--- config.mk ---
export PLATFORM = asap7
export DESIGN_NAME = abcd_vector_sequencer
export DESIGN_NICKNAME = d
export VERILOG_FILES = /design/src/rtl/abcd_vector_sequencer.sv
export SDC_FILE = /design/constraint.sdc
export NUM_CORES = 1
export LEC_CHECK = 0
export ABC_CLOCK_PERIOD_IN_PS = 804
export BUFFER_PORTS_ARGS = -buffer_cell BUFx4_ASAP7_75t_R
export CAP_MARGIN = 20
export CORE_MARGIN = 1.2
export CORE_UTILIZATION = 40
export CORNER = TC
export DETAILED_ROUTE_END_ITERATION = 6
export SLEW_MARGIN = 20
export SYNTH_ARGS = -nofsm -noshare
export SYNTH_HDL_FRONTEND = slang
export SYNTH_SLANG_ARGS = --single-unit
--- constraint.sdc ---
# times in ps, capacitances in fF
create_clock -name clk -period 804 [get_ports clk]
set_clock_uncertainty 10 [all_clocks]
set_input_delay 160.8 -clock clk [delete_from_list [all_inputs] [get_ports clk]]
set_output_delay 160.8 -clock clk [all_outputs]
set_load 5 [all_outputs]
--- src/rtl/abcd_vector_sequencer.sv ---
// Gray-code stimulus source and truth-table capture for a 4-input logic block.
// Each vector is held for HOLD_CYCLES, G is sampled once, and a 16-entry table is built.
module abcd_vector_sequencer #(
   parameter int HOLD_CYCLES = 4,
   parameter int CNT_W       = 8
) (
   input  logic        clk,
   input  logic        rst,
   input  logic        start,
   input  logic        step_mode,
   input  logic        step,
   input  logic        g_in,
   output logic        a_out,
   output logic        b_out,
   output logic        c_out,
   output logic        d_out,
   output logic [3:0]  idx,
   output logic [15:0] truth,
   output logic [4:0]  g_count,
   output logic        busy,
   output logic        done
);

   typedef enum logic [2:0] {
      S_IDLE,
      S_DRIVE,
      S_SAMPLE,
      S_WAIT,
      S_DONE
   } state_t;

   localparam logic [CNT_W-1:0] HOLD_LAST = CNT_W'(HOLD_CYCLES - 1);

   state_t           state;
   logic [CNT_W-1:0] hold_cnt;
   logic [3:0]       vec;
   logic [3:0]       next_idx;

   function automatic logic [3:0] to_gray(input logic [3:0] v);
      return v ^ (v >> 1);
   endfunction

   assign next_idx = idx + 4'd1;
   assign {a_out, b_out, c_out, d_out} = vec;

   always_ff @(posedge clk or posedge rst) begin
      if (rst) begin
         state    <= S_IDLE;
         hold_cnt <= '0;
         idx      <= '0;
         vec      <= '0;
         truth    <= '0;
         g_count  <= '0;
         busy     <= 1'b0;
         done     <= 1'b0;
      end else begin
         case (state)
            S_IDLE, S_DONE: begin
               if (start) begin
                  state    <= S_DRIVE;
                  hold_cnt <= '0;
                  idx      <= '0;
                  vec      <= '0;
                  truth    <= '0;
                  g_count  <= '0;
                  busy     <= 1'b1;
                  done     <= 1'b0;
               end
            end
            S_DRIVE: begin
               // The vector was loaded on entry, so HOLD_CYCLES cycles here give the settle time.
               if (hold_cnt == HOLD_LAST) begin
                  state <= S_SAMPLE;
               end else begin
                  hold_cnt <= hold_cnt + 1'b1;
               end
            end
            S_SAMPLE: begin
               truth[vec] <= g_in;
               g_count    <= g_count + {4'b0000, g_in};
               if (idx == 4'd15) begin
                  state <= S_DONE;
                  busy  <= 1'b0;
                  done  <= 1'b1;
               end else if (step_mode) begin
                  state <= S_WAIT;
               end else begin
                  state    <= S_DRIVE;
                  hold_cnt <= '0;
                  idx      <= next_idx;
                  vec      <= to_gray(next_idx);
               end
            end
            S_WAIT: begin
               // Dropping step_mode releases the pause just like a step pulse.
               if (step || !step_mode) begin
                  state    <= S_DRIVE;
                  hold_cnt <= '0;
                  idx      <= next_idx;
                  vec      <= to_gray(next_idx);
               end
            end
            default: begin
               state <= S_IDLE;
               busy  <= 1'b0;
               done  <= 1'b0;
            end
         endcase
      end
   end

endmodule

# == Word-level counts from Yosys, hierarchy flattened ==
# Cells that the tools add are included.
# op_classes
addsub,3
n_lt_le_gt_ge,2
eq_ne,13
mux,34
bitwise_logic,2
n_reduce_logical,14
# op_table
cell,count
$mux 8,5
$pmux 16 s2,1
$pmux 8 s4,1
$mux 4,7
$pmux 4 s3,2
$bwmux 16,1
$mux 16,1
$ne 2x2->1 const B,7
$mux 3,4
$pmux 3 s4,1
$pmux 5 s2,1
$add 8x1->8 const B,1
$eq 8x2->1 const B,1
$eq 3x2->1 const B,2
$pmux 1 s3,2
$reduce_and 3->1,2
$reduce_and 6->1,1
$add 5x1->5,1
$lt 4x5->1 const B,1
$mux 1,5
$mux 5,1
$reduce_and 5->1,1
$add 4x1->4 const B,1
$demux 1 s4,1
16 further kinds,17
# totals
reg_bits,42
inputBits,6
out_inout_bits,31
word_cells,76

# == Longest topological paths before layout ==
# Gate-level depths: netlist (run 1).
# logic_depth
ltp_word,6
depth_mapped,7
depth_no_buf,5

# == Least setup slack after synthesis (run 1) ==
# Ideal clock, no wire load.
# synth_timing
path_kind,input-to-reg
start,input step_mode
end,register hold_cnt[1]
setup_time_ps,19.4
arrival_time_ps,343.4
t_required_ps,774.6
setup_slack_ps,431.2
path_stages,5
n_path_buf,0
cell_sequence,INVx1 OR5x1 OA211x2 AOI22x1 OA31x2
# synth_via
elab_chain_len,4
elab_cells_between_ends,5
cone_classes,2 x eq/ne; 3 x reduce/logical
# synth_rtl
item,line,rtl
start: declaration,10,"input logic step_mode,"
$logic_not 1->1,96,if (step || !step_mode) begin
$logic_or 1x1->1,96,
$ne 2x2->1 (no source line),-,
$reduce_and 6->1 (no source line) *,-,
end signal: assignment,75,hold_cnt <= hold_cnt + 1'b1;
end: declaration,35,logic [CNT_W-1:0] hold_cnt;
# Every way passes the cells marked *; elsewhere a longest branch is shown, timed or not.
# A chain may end at the register's enable or synchronous reset.

==> results of run 1 <==
cells by family (layout without fill, tap and decap cells):
group           after synthesis  after routing  share of synthesized area [%]
simple gates                105            105                          25.71
xor+xnor                      3              3                          1.303
other cells                   1             41                         0.1185
buf+inv                      59             87                          8.728
flops                        41             41                          42.10
compound gates               60             60                          22.04
worst max-delay path, cell delays in order (launching register included):
cell and delay (ps):
DFFASRHQNx1 85, INVx1 43, BUFx4 43
flip-flops by register name, indices dropped and copies added (netlist names):
name and cells:
hold_cnt 8, done 1, state 3, truth 16
idx 3, g_count 5, busy 1, vec 4
through the flow:
step / hold slack [ps] / std cells
2_1_floorplan: 60.19 / 309
3_3_place_gp: 64.08 / 400
3_5_place_dp: 64.92 / 400
4_1_cts: 63.21 / 407
5_1_grt: 65.03 / 407
6_report: 62.54 / 407
final timing paths:
path	startpoint	to	depth (start not counted)
min in group asynchronous	rst	truth[4]$_DFFE_PP0P_	3
max in group asynchronous	rst	state[1]$_DFFE_PP0P_	3
min	idx[1]$_DFFE_PP0P_	idx[1]$_DFFE_PP0P_	1
max	vec[3]$_DFFE_PP0P_	idx[3]	2
max reg2reg	state[2]$_DFFE_PP0P_	hold_cnt[4]$_DFFE_PP0P_	5
min reg2reg	idx[1]$_DFFE_PP0P_	idx[1]$_DFFE_PP0P_	1
per-layer routing:
layer  routed length (µm)  GRT usage, %  part of all wire [%]  vias up
M6                      0             0                     0        0
M5                     20         1.533                   3.0        0
M7                      0             0                     0        -
M1                      -             -                     -     1005
M2                    273         12.90                    41     1378
M3                    329         11.73                    50       99
M4                     38         1.866                   5.7       20
power by group through the flow:
stage | clock (mW) | combinational (mW) | sequential (mW)
2_1_floorplan | 0 | 0.129 | 0.0866
3_3_place_gp | 0 | 0.152 | 0.0947
3_5_place_dp | 0 | 0.153 | 0.0948
4_1_cts | 0.0311 | 0.153 | 0.0932
5_1_grt | 0.0323 | 0.159 | 0.0948
6_report | 0.0299 | 0.152 | 0.0928
cell type report:
class                      instances  area [µm²]
clock buffer                       7      0.6124
fill                             513       46.58
inverter                          43       1.881
multi-input combinational        168       18.11
sequential                        41       15.54
tap                               70       2.041
tie                               41       1.793
timing repair buffer              37       3.762
synthesized netlist by cell type:
library cell / count / area share (%)
AO21x1: 15 / 3.6
AO32x1: 4 / 1.3
BUFx4f: 2 / 0.63
AND3x1: 22 / 5.2
AO22x1: 2 / 0.71
OA211x2: 3 / 0.95
OR3x1: 13 / 3.1
BUFx2: 12 / 2.4
AOI211x1: 12 / 5.7
NOR2x1: 9 / 2.1
OR5x1: 1 / 0.32
OAI22x1: 6 / 2.4
DFFASRHQNx1: 41 / 42
OR4x1: 4 / 1.1
OA21x2: 3 / 0.83
AND4x1: 6 / 1.7
XNOR2x2: 3 / 1.3
INVx1: 43 / 5.1
AND5x1: 1 / 0.32
OA31x2: 6 / 3.6
AO22x2: 1 / 0.39
AND4x2: 1 / 0.32
AND2x2: 24 / 5.7
TIEHIx1: 1 / 0.12
BUFx6f: 1 / 0.39
NAND3x1: 1 / 0.43
AO221x2: 1 / 0.43
NAND2x1: 9 / 2.1
OR2x2: 14 / 3.3
OAI21x1: 6 / 1.9
AOI22x1: 1 / 0.39
BUFx3: 1 / 0.24
==> impl_metrics.py, run 1 <==
metrics = {
    "pwr": {
        "combPwrFrac_pct": 55.3,
        "p_leak_nw": 32.58,
        "p_per_area_nw_per_um2": 6278,
        "vdd_ir_drop_max_mv": 1.572,
        "finalPower_mw": 0.2746,
        "intPower_mw": 0.1526,
        "swShare_pct": 44.41,
        "switchingPower_mw": 0.1219,
        "clock_power_share_pct": 10.9,
        "seqPwrFrac_pct": 33.8,
    },
    "cells_and_area": {
        "stdcell_area_um2": 43.74,
        "layout_common_cells": "43 x INVx1, 41 x DFFASRHQNx1, 41 x TIEHIx1",
        "drive_gt1_share_pct": 29.67,
        "antennaDiodeCount": 0,
        "mostFrequentLayoutCell": "INVx1",
        "final_nets": 343,
        "area_growth_pct": 18.48,
        "post-route-util_pct": 48.43,
    },
    "grt": {
        "grt_use_total_pct": 5.756,
        "grt.overflow.total": 0,
        "grt_max_degree": 42,
        "grt_pass1_wl_mm": 1.115,
        "grt_pass1_vias": 2351,
    },
    "run": {
        "drv_cap": 0,
    },
    "synth": {
        "synth_warnings": 1,
        "netlist_instances": 269,
        "synth.distinct_cells": 32,
        "avgSynthCellArea_um2": 0.1372,
        "synth_area_um2": 36.92,
        "seq_area_frac_synth_pct": 42.10,
        "ys_seq_elements": 41,
    },
    "detailed_routing": {
        "dr_total_vias": 2502,
        "totalWireLength_um": 661,
        "via_per_inst": 6.147,
        "drc": 0,
        "drt_iter0_drc": 70,
        "first_pass_iters": 3,
        "ant_nets": 0,
        "wire_per_inst_um": 1.624,
    },
    "place": {
        "dpl.hpwl_um": 500.9,
        "io_buffers": 36,
        "pre_cts_slack_ps": 388.7,
        "globalplace.congestion": 0.5048,
        "placed_area_um2": 43.13,
    },
    "critical_path": {
        "required_ps": 633,
        "cp-start-kind": "register",
        "rrSetupSlack_ps": 450,
        "arrival_ps": 225,
        "critPathKind": "register to output port",
        "cp-end-kind": "output port",
        "cp_max_fo": 7,
    },
    "floorplanning": {
        "io-pin-count": 37,
        "die_h_um": 12.01,
        "dieArea_um2": 144.1,
        "row_count": 35,
        "die_w_um": 12.01,
        "start_util_pct": 40.87,
        "design.core.area_um2": 90.32,
    },
    "timing": {
        "tns_ps": 0,
        "drv_slew": 0,
        "final_hold_viol_count": 0,
        "rsz0062_at_grt": "false",
        "final.min_clock_period_ps": 395.8,
        "setup_viol": 0,
        "max_slew_margin_pct": 31.85,
        "tightest_slew_ps": 218.1,
        "period_share_pct": 49.23,
        "setup_slack_ps": 408.2,
        "fmax_ghz": 2.527,
    },
    "clock_tree": {
        "path_clk_slew_ps": 36,
        "cts-buffers-inserted": 5,
        "insertion_delay_ps": 53,
        "cts_sinks": 41,
        "h-tree-depth": 2,
        "cts_resized": 0,
        "cts_tree": "done",
        "cts_setup_buffers": 0,
        "cts_root_buf": "BUFx2",
        "cts_buffer_depth": 2,
        "holdBufCountCts": 0,
    },
    "outcome": {
        "outcome": "completed",
    },
    "hold_path": {
        "hold_path_class": "register to register",
    },
}
Power figures use the tool's default switching activity.
==> run 2, diff against run 1 <==
- ABC_CLOCK_PERIOD_IN_PS: 804 -> 400
- clock period: 804 -> 400 ps (I/O delays scaled with it)
==> impl_metrics.py, run 2 (synthesis results as in run 1) <==
metrics = {
    "outcome": {
        "outcome": "completed",
    },
    "critical_path": {
        "path_delay_family": "compound AO/OA/AOI/OAI gates",
        "required_ps": 427,
        "r2r_start": "state[1]$_DFFE_PP0P_",
        "rr_worst_depth": 5,
        "worstPathCellList": "BUFx3, OR5x1, OA211x2, AOI22x1, OA31x2",
        "r2r_end": "hold_cnt[3]$_DFFE_PP0P_",
        "crit_buf_inv": 1,
        "critPathKind": "register to register",
        "cp-end-kind": "register",
        "startpoint": "state[1]$_DFFE_PP0P_",
        "max_stage_delay_ps": 84,
        "cp-start-kind": "register",
        "arrival_ps": 354,
        "crit_slowest_cell": "DFFASRHQNx1",
        "cp_max_fo": 7,
        "rrSetupSlack_ps": 74,
    },
    "pwr": {
        "p_per_area_nw_per_um2": 12560,
        "vdd_ir_drop_max_mv": 3.140,
        "p_leak_nw": 33.28,
    },
    "floorplanning": {
        "die_w_um": 12.01,
        "io-pin-count": 37,
        "die_h_um": 12.01,
        "dieArea_um2": 144.1,
        "design.core.area_um2": 90.32,
        "start_util_pct": 40.87,
        "row_count": 35,
    },
    "detailed_routing": {
        "via_per_inst": 6.095,
        "drc": 0,
        "ant_nets": 0,
        "dr_total_vias": 2499,
        "totalWireLength_um": 642,
        "wire_per_inst_um": 1.566,
        "first_pass_iters": 3,
        "drt_iter0_drc": 80,
    },
    "place": {
        "dpl.hpwl_um": 492.2,
        "globalplace.congestion": 0.5142,
        "io_buffers": 36,
    },
    "run": {
        "drv_cap": 0,
    },
    "timing": {
        "final.min_clock_period_ps": 326.4,
        "final_hold_viol_count": 0,
        "max_slew_margin_pct": 59.86,
        "tightest_slew_ps": 128.4,
        "tns_ps": 0,
        "period_share_pct": 81.61,
        "drv_slew": 0,
        "rsz0062_at_grt": "false",
        "fmax_ghz": 3.063,
        "setup_viol": 0,
    },
    "clock_tree": {
        "cts_resized": 0,
        "cts_tree": "done",
        "cts_sinks": 41,
        "holdBufCountCts": 0,
        "path_clk_slew_ps": 35,
        "cts_root_buf": "BUFx2",
        "cts_setup_buffers": 0,
        "cts-buffers-inserted": 5,
        "h-tree-depth": 2,
        "insertion_delay_ps": 53,
        "cts_buffer_depth": 2,
    },
    "grt": {
        "grt_max_degree": 42,
        "grt.overflow.total": 0,
        "grt_pass1_wl_mm": 1.077,
        "grt_use_total_pct": 5.532,
        "grt_pass1_vias": 2350,
    },
    "cells_and_area": {
        "antennaDiodeCount": 0,
        "largest_register_ffs": 16,
        "mostFrequentLayoutCell": "INVx1",
        "post-route-util_pct": 48.77,
        "nFillCells": 495,
        "final_nets": 347,
        "reg_top3": "truth x16, hold_cnt x8, g_count x5",
        "drive_gt1_share_pct": 30.29,
        "largest-register": "truth",
        "area_growth_pct": 19.31,
        "layout_common_cells": "43 x INVx1, 41 x DFFASRHQNx1, 41 x TIEHIx1",
    },
    "hold_path": {
        "hold_path_class": "primary input to asynchronous set/reset pin",
    },
}
-- run 2: cell types whose count changed in the layout (fill, tap and decap cells not counted) --
cell,before,now
BUFx3,1,5
BUFx8,1,0
BUFx2,6,5
BUFx10,0,1
-- run 2: final cells by class --
cell class	instances	area, µm²	share of cell area, %
clock buffers	6	0.5686	1.291
well taps	70	2.041	4.634
repair buffers	41	4.112	9.335
tie cells	41	1.793	4.071
multi-input cells	168	18.11	41.11
inverters	43	1.881	4.270
flip-flops and latches	41	15.54	35.29
-- run 2: worst max path at each step --
stage / cells after the start / end
2_1_floorplan: 5 / hold_cnt[1]$_DFFE_PP0P_
3_3_place_gp: 6 / hold_cnt[4]$_DFFE_PP0P_
3_5_place_dp: 6 / hold_cnt[3]$_DFFE_PP0P_
4_1_cts: 5 / hold_cnt[3]$_DFFE_PP0P_
5_1_grt: 5 / hold_cnt[3]$_DFFE_PP0P_
6_report: 5 / hold_cnt[3]$_DFFE_PP0P_
-- run 2: tightest hold or removal path, cell delays in order --
cell,delay (ps)
BUFx4,22
INVx1,8
BUFx3,55
-- run 2: stage by stage --
step           cells  total power [mW]  cell area (µm²)  hold slack, ps  setup slack (ps)
3_3_place_gp     404            0.4981            43.48           64.31             72.19
3_5_place_dp     404            0.4995            43.48           65.18             69.29
2_1_floorplan    309            0.4343            38.67           60.19             108.0
5_1_grt          410            0.5771            44.05           59.43             63.96
6_report         410            0.5531            44.05           61.60             73.55
4_1_cts          410            0.5579            44.05           60.44             74.02
-- run 2: power by group --
part	switching (mW)	internal (mW)	leakage (nW)
clock network	0.0367	0.0233	0.648
registers	0.0427	0.141	6.20
logic	0.165	0.144	26.4
total	0.244	0.309	33.3
-- run 2: metal layers --
| layer | GRT usage [%] | wire length [µm] |
|---|---|---|
| M2 | 12.05 | 253 |
| M3 | 11.39 | 322 |
| M4 | 2.055 | 49 |
| M5 | 1.422 | 18 |
| M6 | 0 | 0 |
| M7 | 0 | 0 |
==> run 3, diff against run 2 <==
- ABC_AREA: not set -> 1
- ABC_CLOCK_PERIOD_IN_PS: 400 -> 330
- clock period: 400 -> 330 ps (I/O delays scaled with it)
==> impl_metrics.py, run 3 <==
metrics = {
    "outcome": {
        "outcome": "completed",
    },
    "hold_path": {
        "hold_path_class": "primary input to register",
        "hp-start": "start",
    },
    "detailed_routing": {
        "via_per_inst": 6.006,
        "totalWireLength_um": 727,
        "first_pass_iters": 4,
        "dr_total_vias": 2793,
        "drt_iter0_drc": 66,
        "wire_per_inst_um": 1.563,
        "ant_nets": 0,
        "drc": 0,
    },
    "clock_tree": {
        "cts_setup_buffers": 0,
        "cts-buffers-inserted": 5,
        "cts_resized": 0,
        "cts_sinks": 41,
        "h-tree-depth": 2,
        "insertion_delay_ps": 56,
        "holdBufCountCts": 0,
        "cts_buffer_depth": 2,
        "cts_root_buf": "BUFx2",
        "cts_tree": "done",
        "path_clk_slew_ps": 44,
    },
    "cells_and_area": {
        "register_area_um2": 15.54,
        "largest_register_ffs": 16,
        "nFillCells": 548,
        "drive_gt1_share_pct": 19.59,
        "multiInputGateArea_um2": 20.83,
        "antennaDiodeCount": 0,
        "area_growth_pct": 19.15,
        "final_nets": 398,
        "mostFrequentLayoutCell": "INVx1",
        "largest-register": "truth",
        "layout_common_cells": "50 x INVx1, 42 x NAND2x1, 41 x DFFASRHQNx1, 41 x TIEHIx1, 36 x BUFx4",
        "reg_top3": "truth x16, hold_cnt x8, g_count x5",
    },
    "timing": {
        "final.min_clock_period_ps": 306.6,
        "final_hold_viol_count": 0,
        "tightest_slew_ps": 130.5,
        "period_share_pct": 92.91,
        "setup_viol": 0,
        "drv_slew": 0,
        "fmax_ghz": 3.262,
        "rsz0062_at_grt": "false",
        "tns_ps": 0,
        "max_slew_margin_pct": 59.20,
    },
    "critical_path": {
        "required_ps": 254,
        "max_stage_delay_ps": 91,
        "r2r_start": "state[1]$_DFFE_PP0P_",
        "cp_max_fo": 6,
        "path_delay_family": "flip-flops",
        "crit_buf_inv": 2,
        "critPathKind": "register to output port",
        "cp-start-kind": "register",
        "arrival_ps": 231,
        "worstPathCellList": "INVx1, BUFx4",
        "cp-end-kind": "output port",
        "crit_slowest_cell": "DFFASRHQNx1",
        "startpoint": "vec[2]$_DFFE_PP0P_",
    },
    "floorplanning": {
        "design.core.area_um2": 97.10,
        "row_count": 36,
        "io-pin-count": 37,
        "dieArea_um2": 154.6,
        "die_h_um": 12.43,
        "start_util_pct": 41.47,
        "die_w_um": 12.43,
    },
    "grt": {
        "grt_pass1_wl_mm": 1.197,
        "grt.overflow.total": 0,
        "grt_pass1_vias": 2552,
        "grt_use_total_pct": 5.969,
        "grt_max_degree": 42,
    },
    "place": {
        "dpl.hpwl_um": 572.1,
        "globalplace.congestion": 0.5435,
        "io_buffers": 36,
    },
    "synth": {
        "yosys-top-cells-area": "DFFASRHQNx1 39%, OAI21x1 9.8%, NAND2x1 9.1%, NOR2x1 6.3%, INVx1 5.5%",
        "synth.distinct_cells": 28,
        "seq_area_frac_synth_pct": 38.60,
        "synth_common_cells": "51 x INVx1, 42 x NAND2x1, 41 x DFFASRHQNx1",
        "synth_area_um2": 40.27,
        "avgSynthCellArea_um2": 0.1287,
        "yosysTopAreaCellShare_pct": 38.60,
        "yosysTopAreaCell": "DFFASRHQNx1",
        "synth-main-ff-cell": "DFFASRHQNx1",
        "synth_warnings": 1,
        "async_flop_share_pct": 100.0,
        "ys_seq_elements": 41,
        "yosysMostFrequentCell": "INVx1",
        "netlist_instances": 313,
    },
    "run": {
        "drv_cap": 0,
    },
    "pwr": {
        "vdd_ir_drop_max_mv": 2.959,
        "p_per_area_nw_per_um2": 11810,
        "p_leak_nw": 37.71,
        "finalPower_mw": 0.5665,
    },
}
-- run 3: changes by cell type after synthesis, moves of 7 or more --
cell	previous run	this run
AND2x2	24	7
AOI211x1	12	2
AOI21x1	0	7
INVx1	43	51
NAND2x1	9	42
NAND3x1	1	10
NOR2x1	9	29
OAI21x1	6	34
OR2x2	14	0
-- run 3: report_power, final --
part           switching [mW]  internal, mW
clock                  0.0526        0.0217
sequential             0.0271         0.132
combinational           0.211         0.123
total                   0.291         0.276
-- run 3: area by class of cell --
cell class	count	share of cell area [%]
inverter	55	5.318
timing repair buffer	46	9.480
clock inverter	2	0.3646
clock buffer	6	0.9116
tap	72	4.376
sequential	41	32.39
multi-input combinational	202	43.42
tie	41	3.737
-- run 3: stage by stage --
stage	utilization [%]	area [µm²]	std cells	worst slack [ps]	hold WS, ps
2_1_floorplan	-	42.02	353	66.94	44.76
3_3_place_gp	48.77	47.36	457	43.59	46.77
3_5_place_dp	48.77	47.36	457	39.83	46.51
4_1_cts	49.40	47.97	465	5.637	27.67
5_1_grt	49.41	47.98	465	14.73	27.21
6_report	49.41	47.98	465	23.39	28.73
-- run 3: cells by family (layout without fill, tap and decap cells) --
group / Yosys count / after routing / share of synthesized area [%]
compound gates: 68 / 68 / 18.83
buf+inv: 69 / 109 / 9.558
other cells: 1 / 41 / 0.1086
simple gates: 131 / 131 / 31.72
flops: 41 / 41 / 38.60
xor+xnor: 3 / 3 / 1.195
-- run 3: layer usage --
layer / global-route usage, % / up-vias / wire length (µm)
M1: - / 1113 / -
M2: 13.48 / 1513 / 293
M3: 12.06 / 143 / 355
M4: 1.913 / 24 / 59
M5: 1.648 / 0 / 19
M6: 0 / 0 / 0
M7: 0 / - / 0
-- run 3: path summary, 6_finish.rpt --
check / slack (ps) / cells past startpoint / endpoint
worst max-delay path: 23 / 2 / b_out
worst min register to register: 43 / 1 / truth[5]$_DFFE_PP0P_
min in group asynchronous: 38 / 3 / g_count[1]$_DFFE_PP0P_
worst min-delay path: 29 / 3 / truth[6]$_DFFE_PP0P_
worst max register to register: 34 / 7 / hold_cnt[2]$_DFFE_PP0P_
max in group asynchronous: 228 / 3 / hold_cnt[5]$_DFFE_PP0P_
-- run 3: tightest hold or removal path: stages --
cell	delay [ps]
BUFx4	23
AO21x1	21
OAI21x1	8
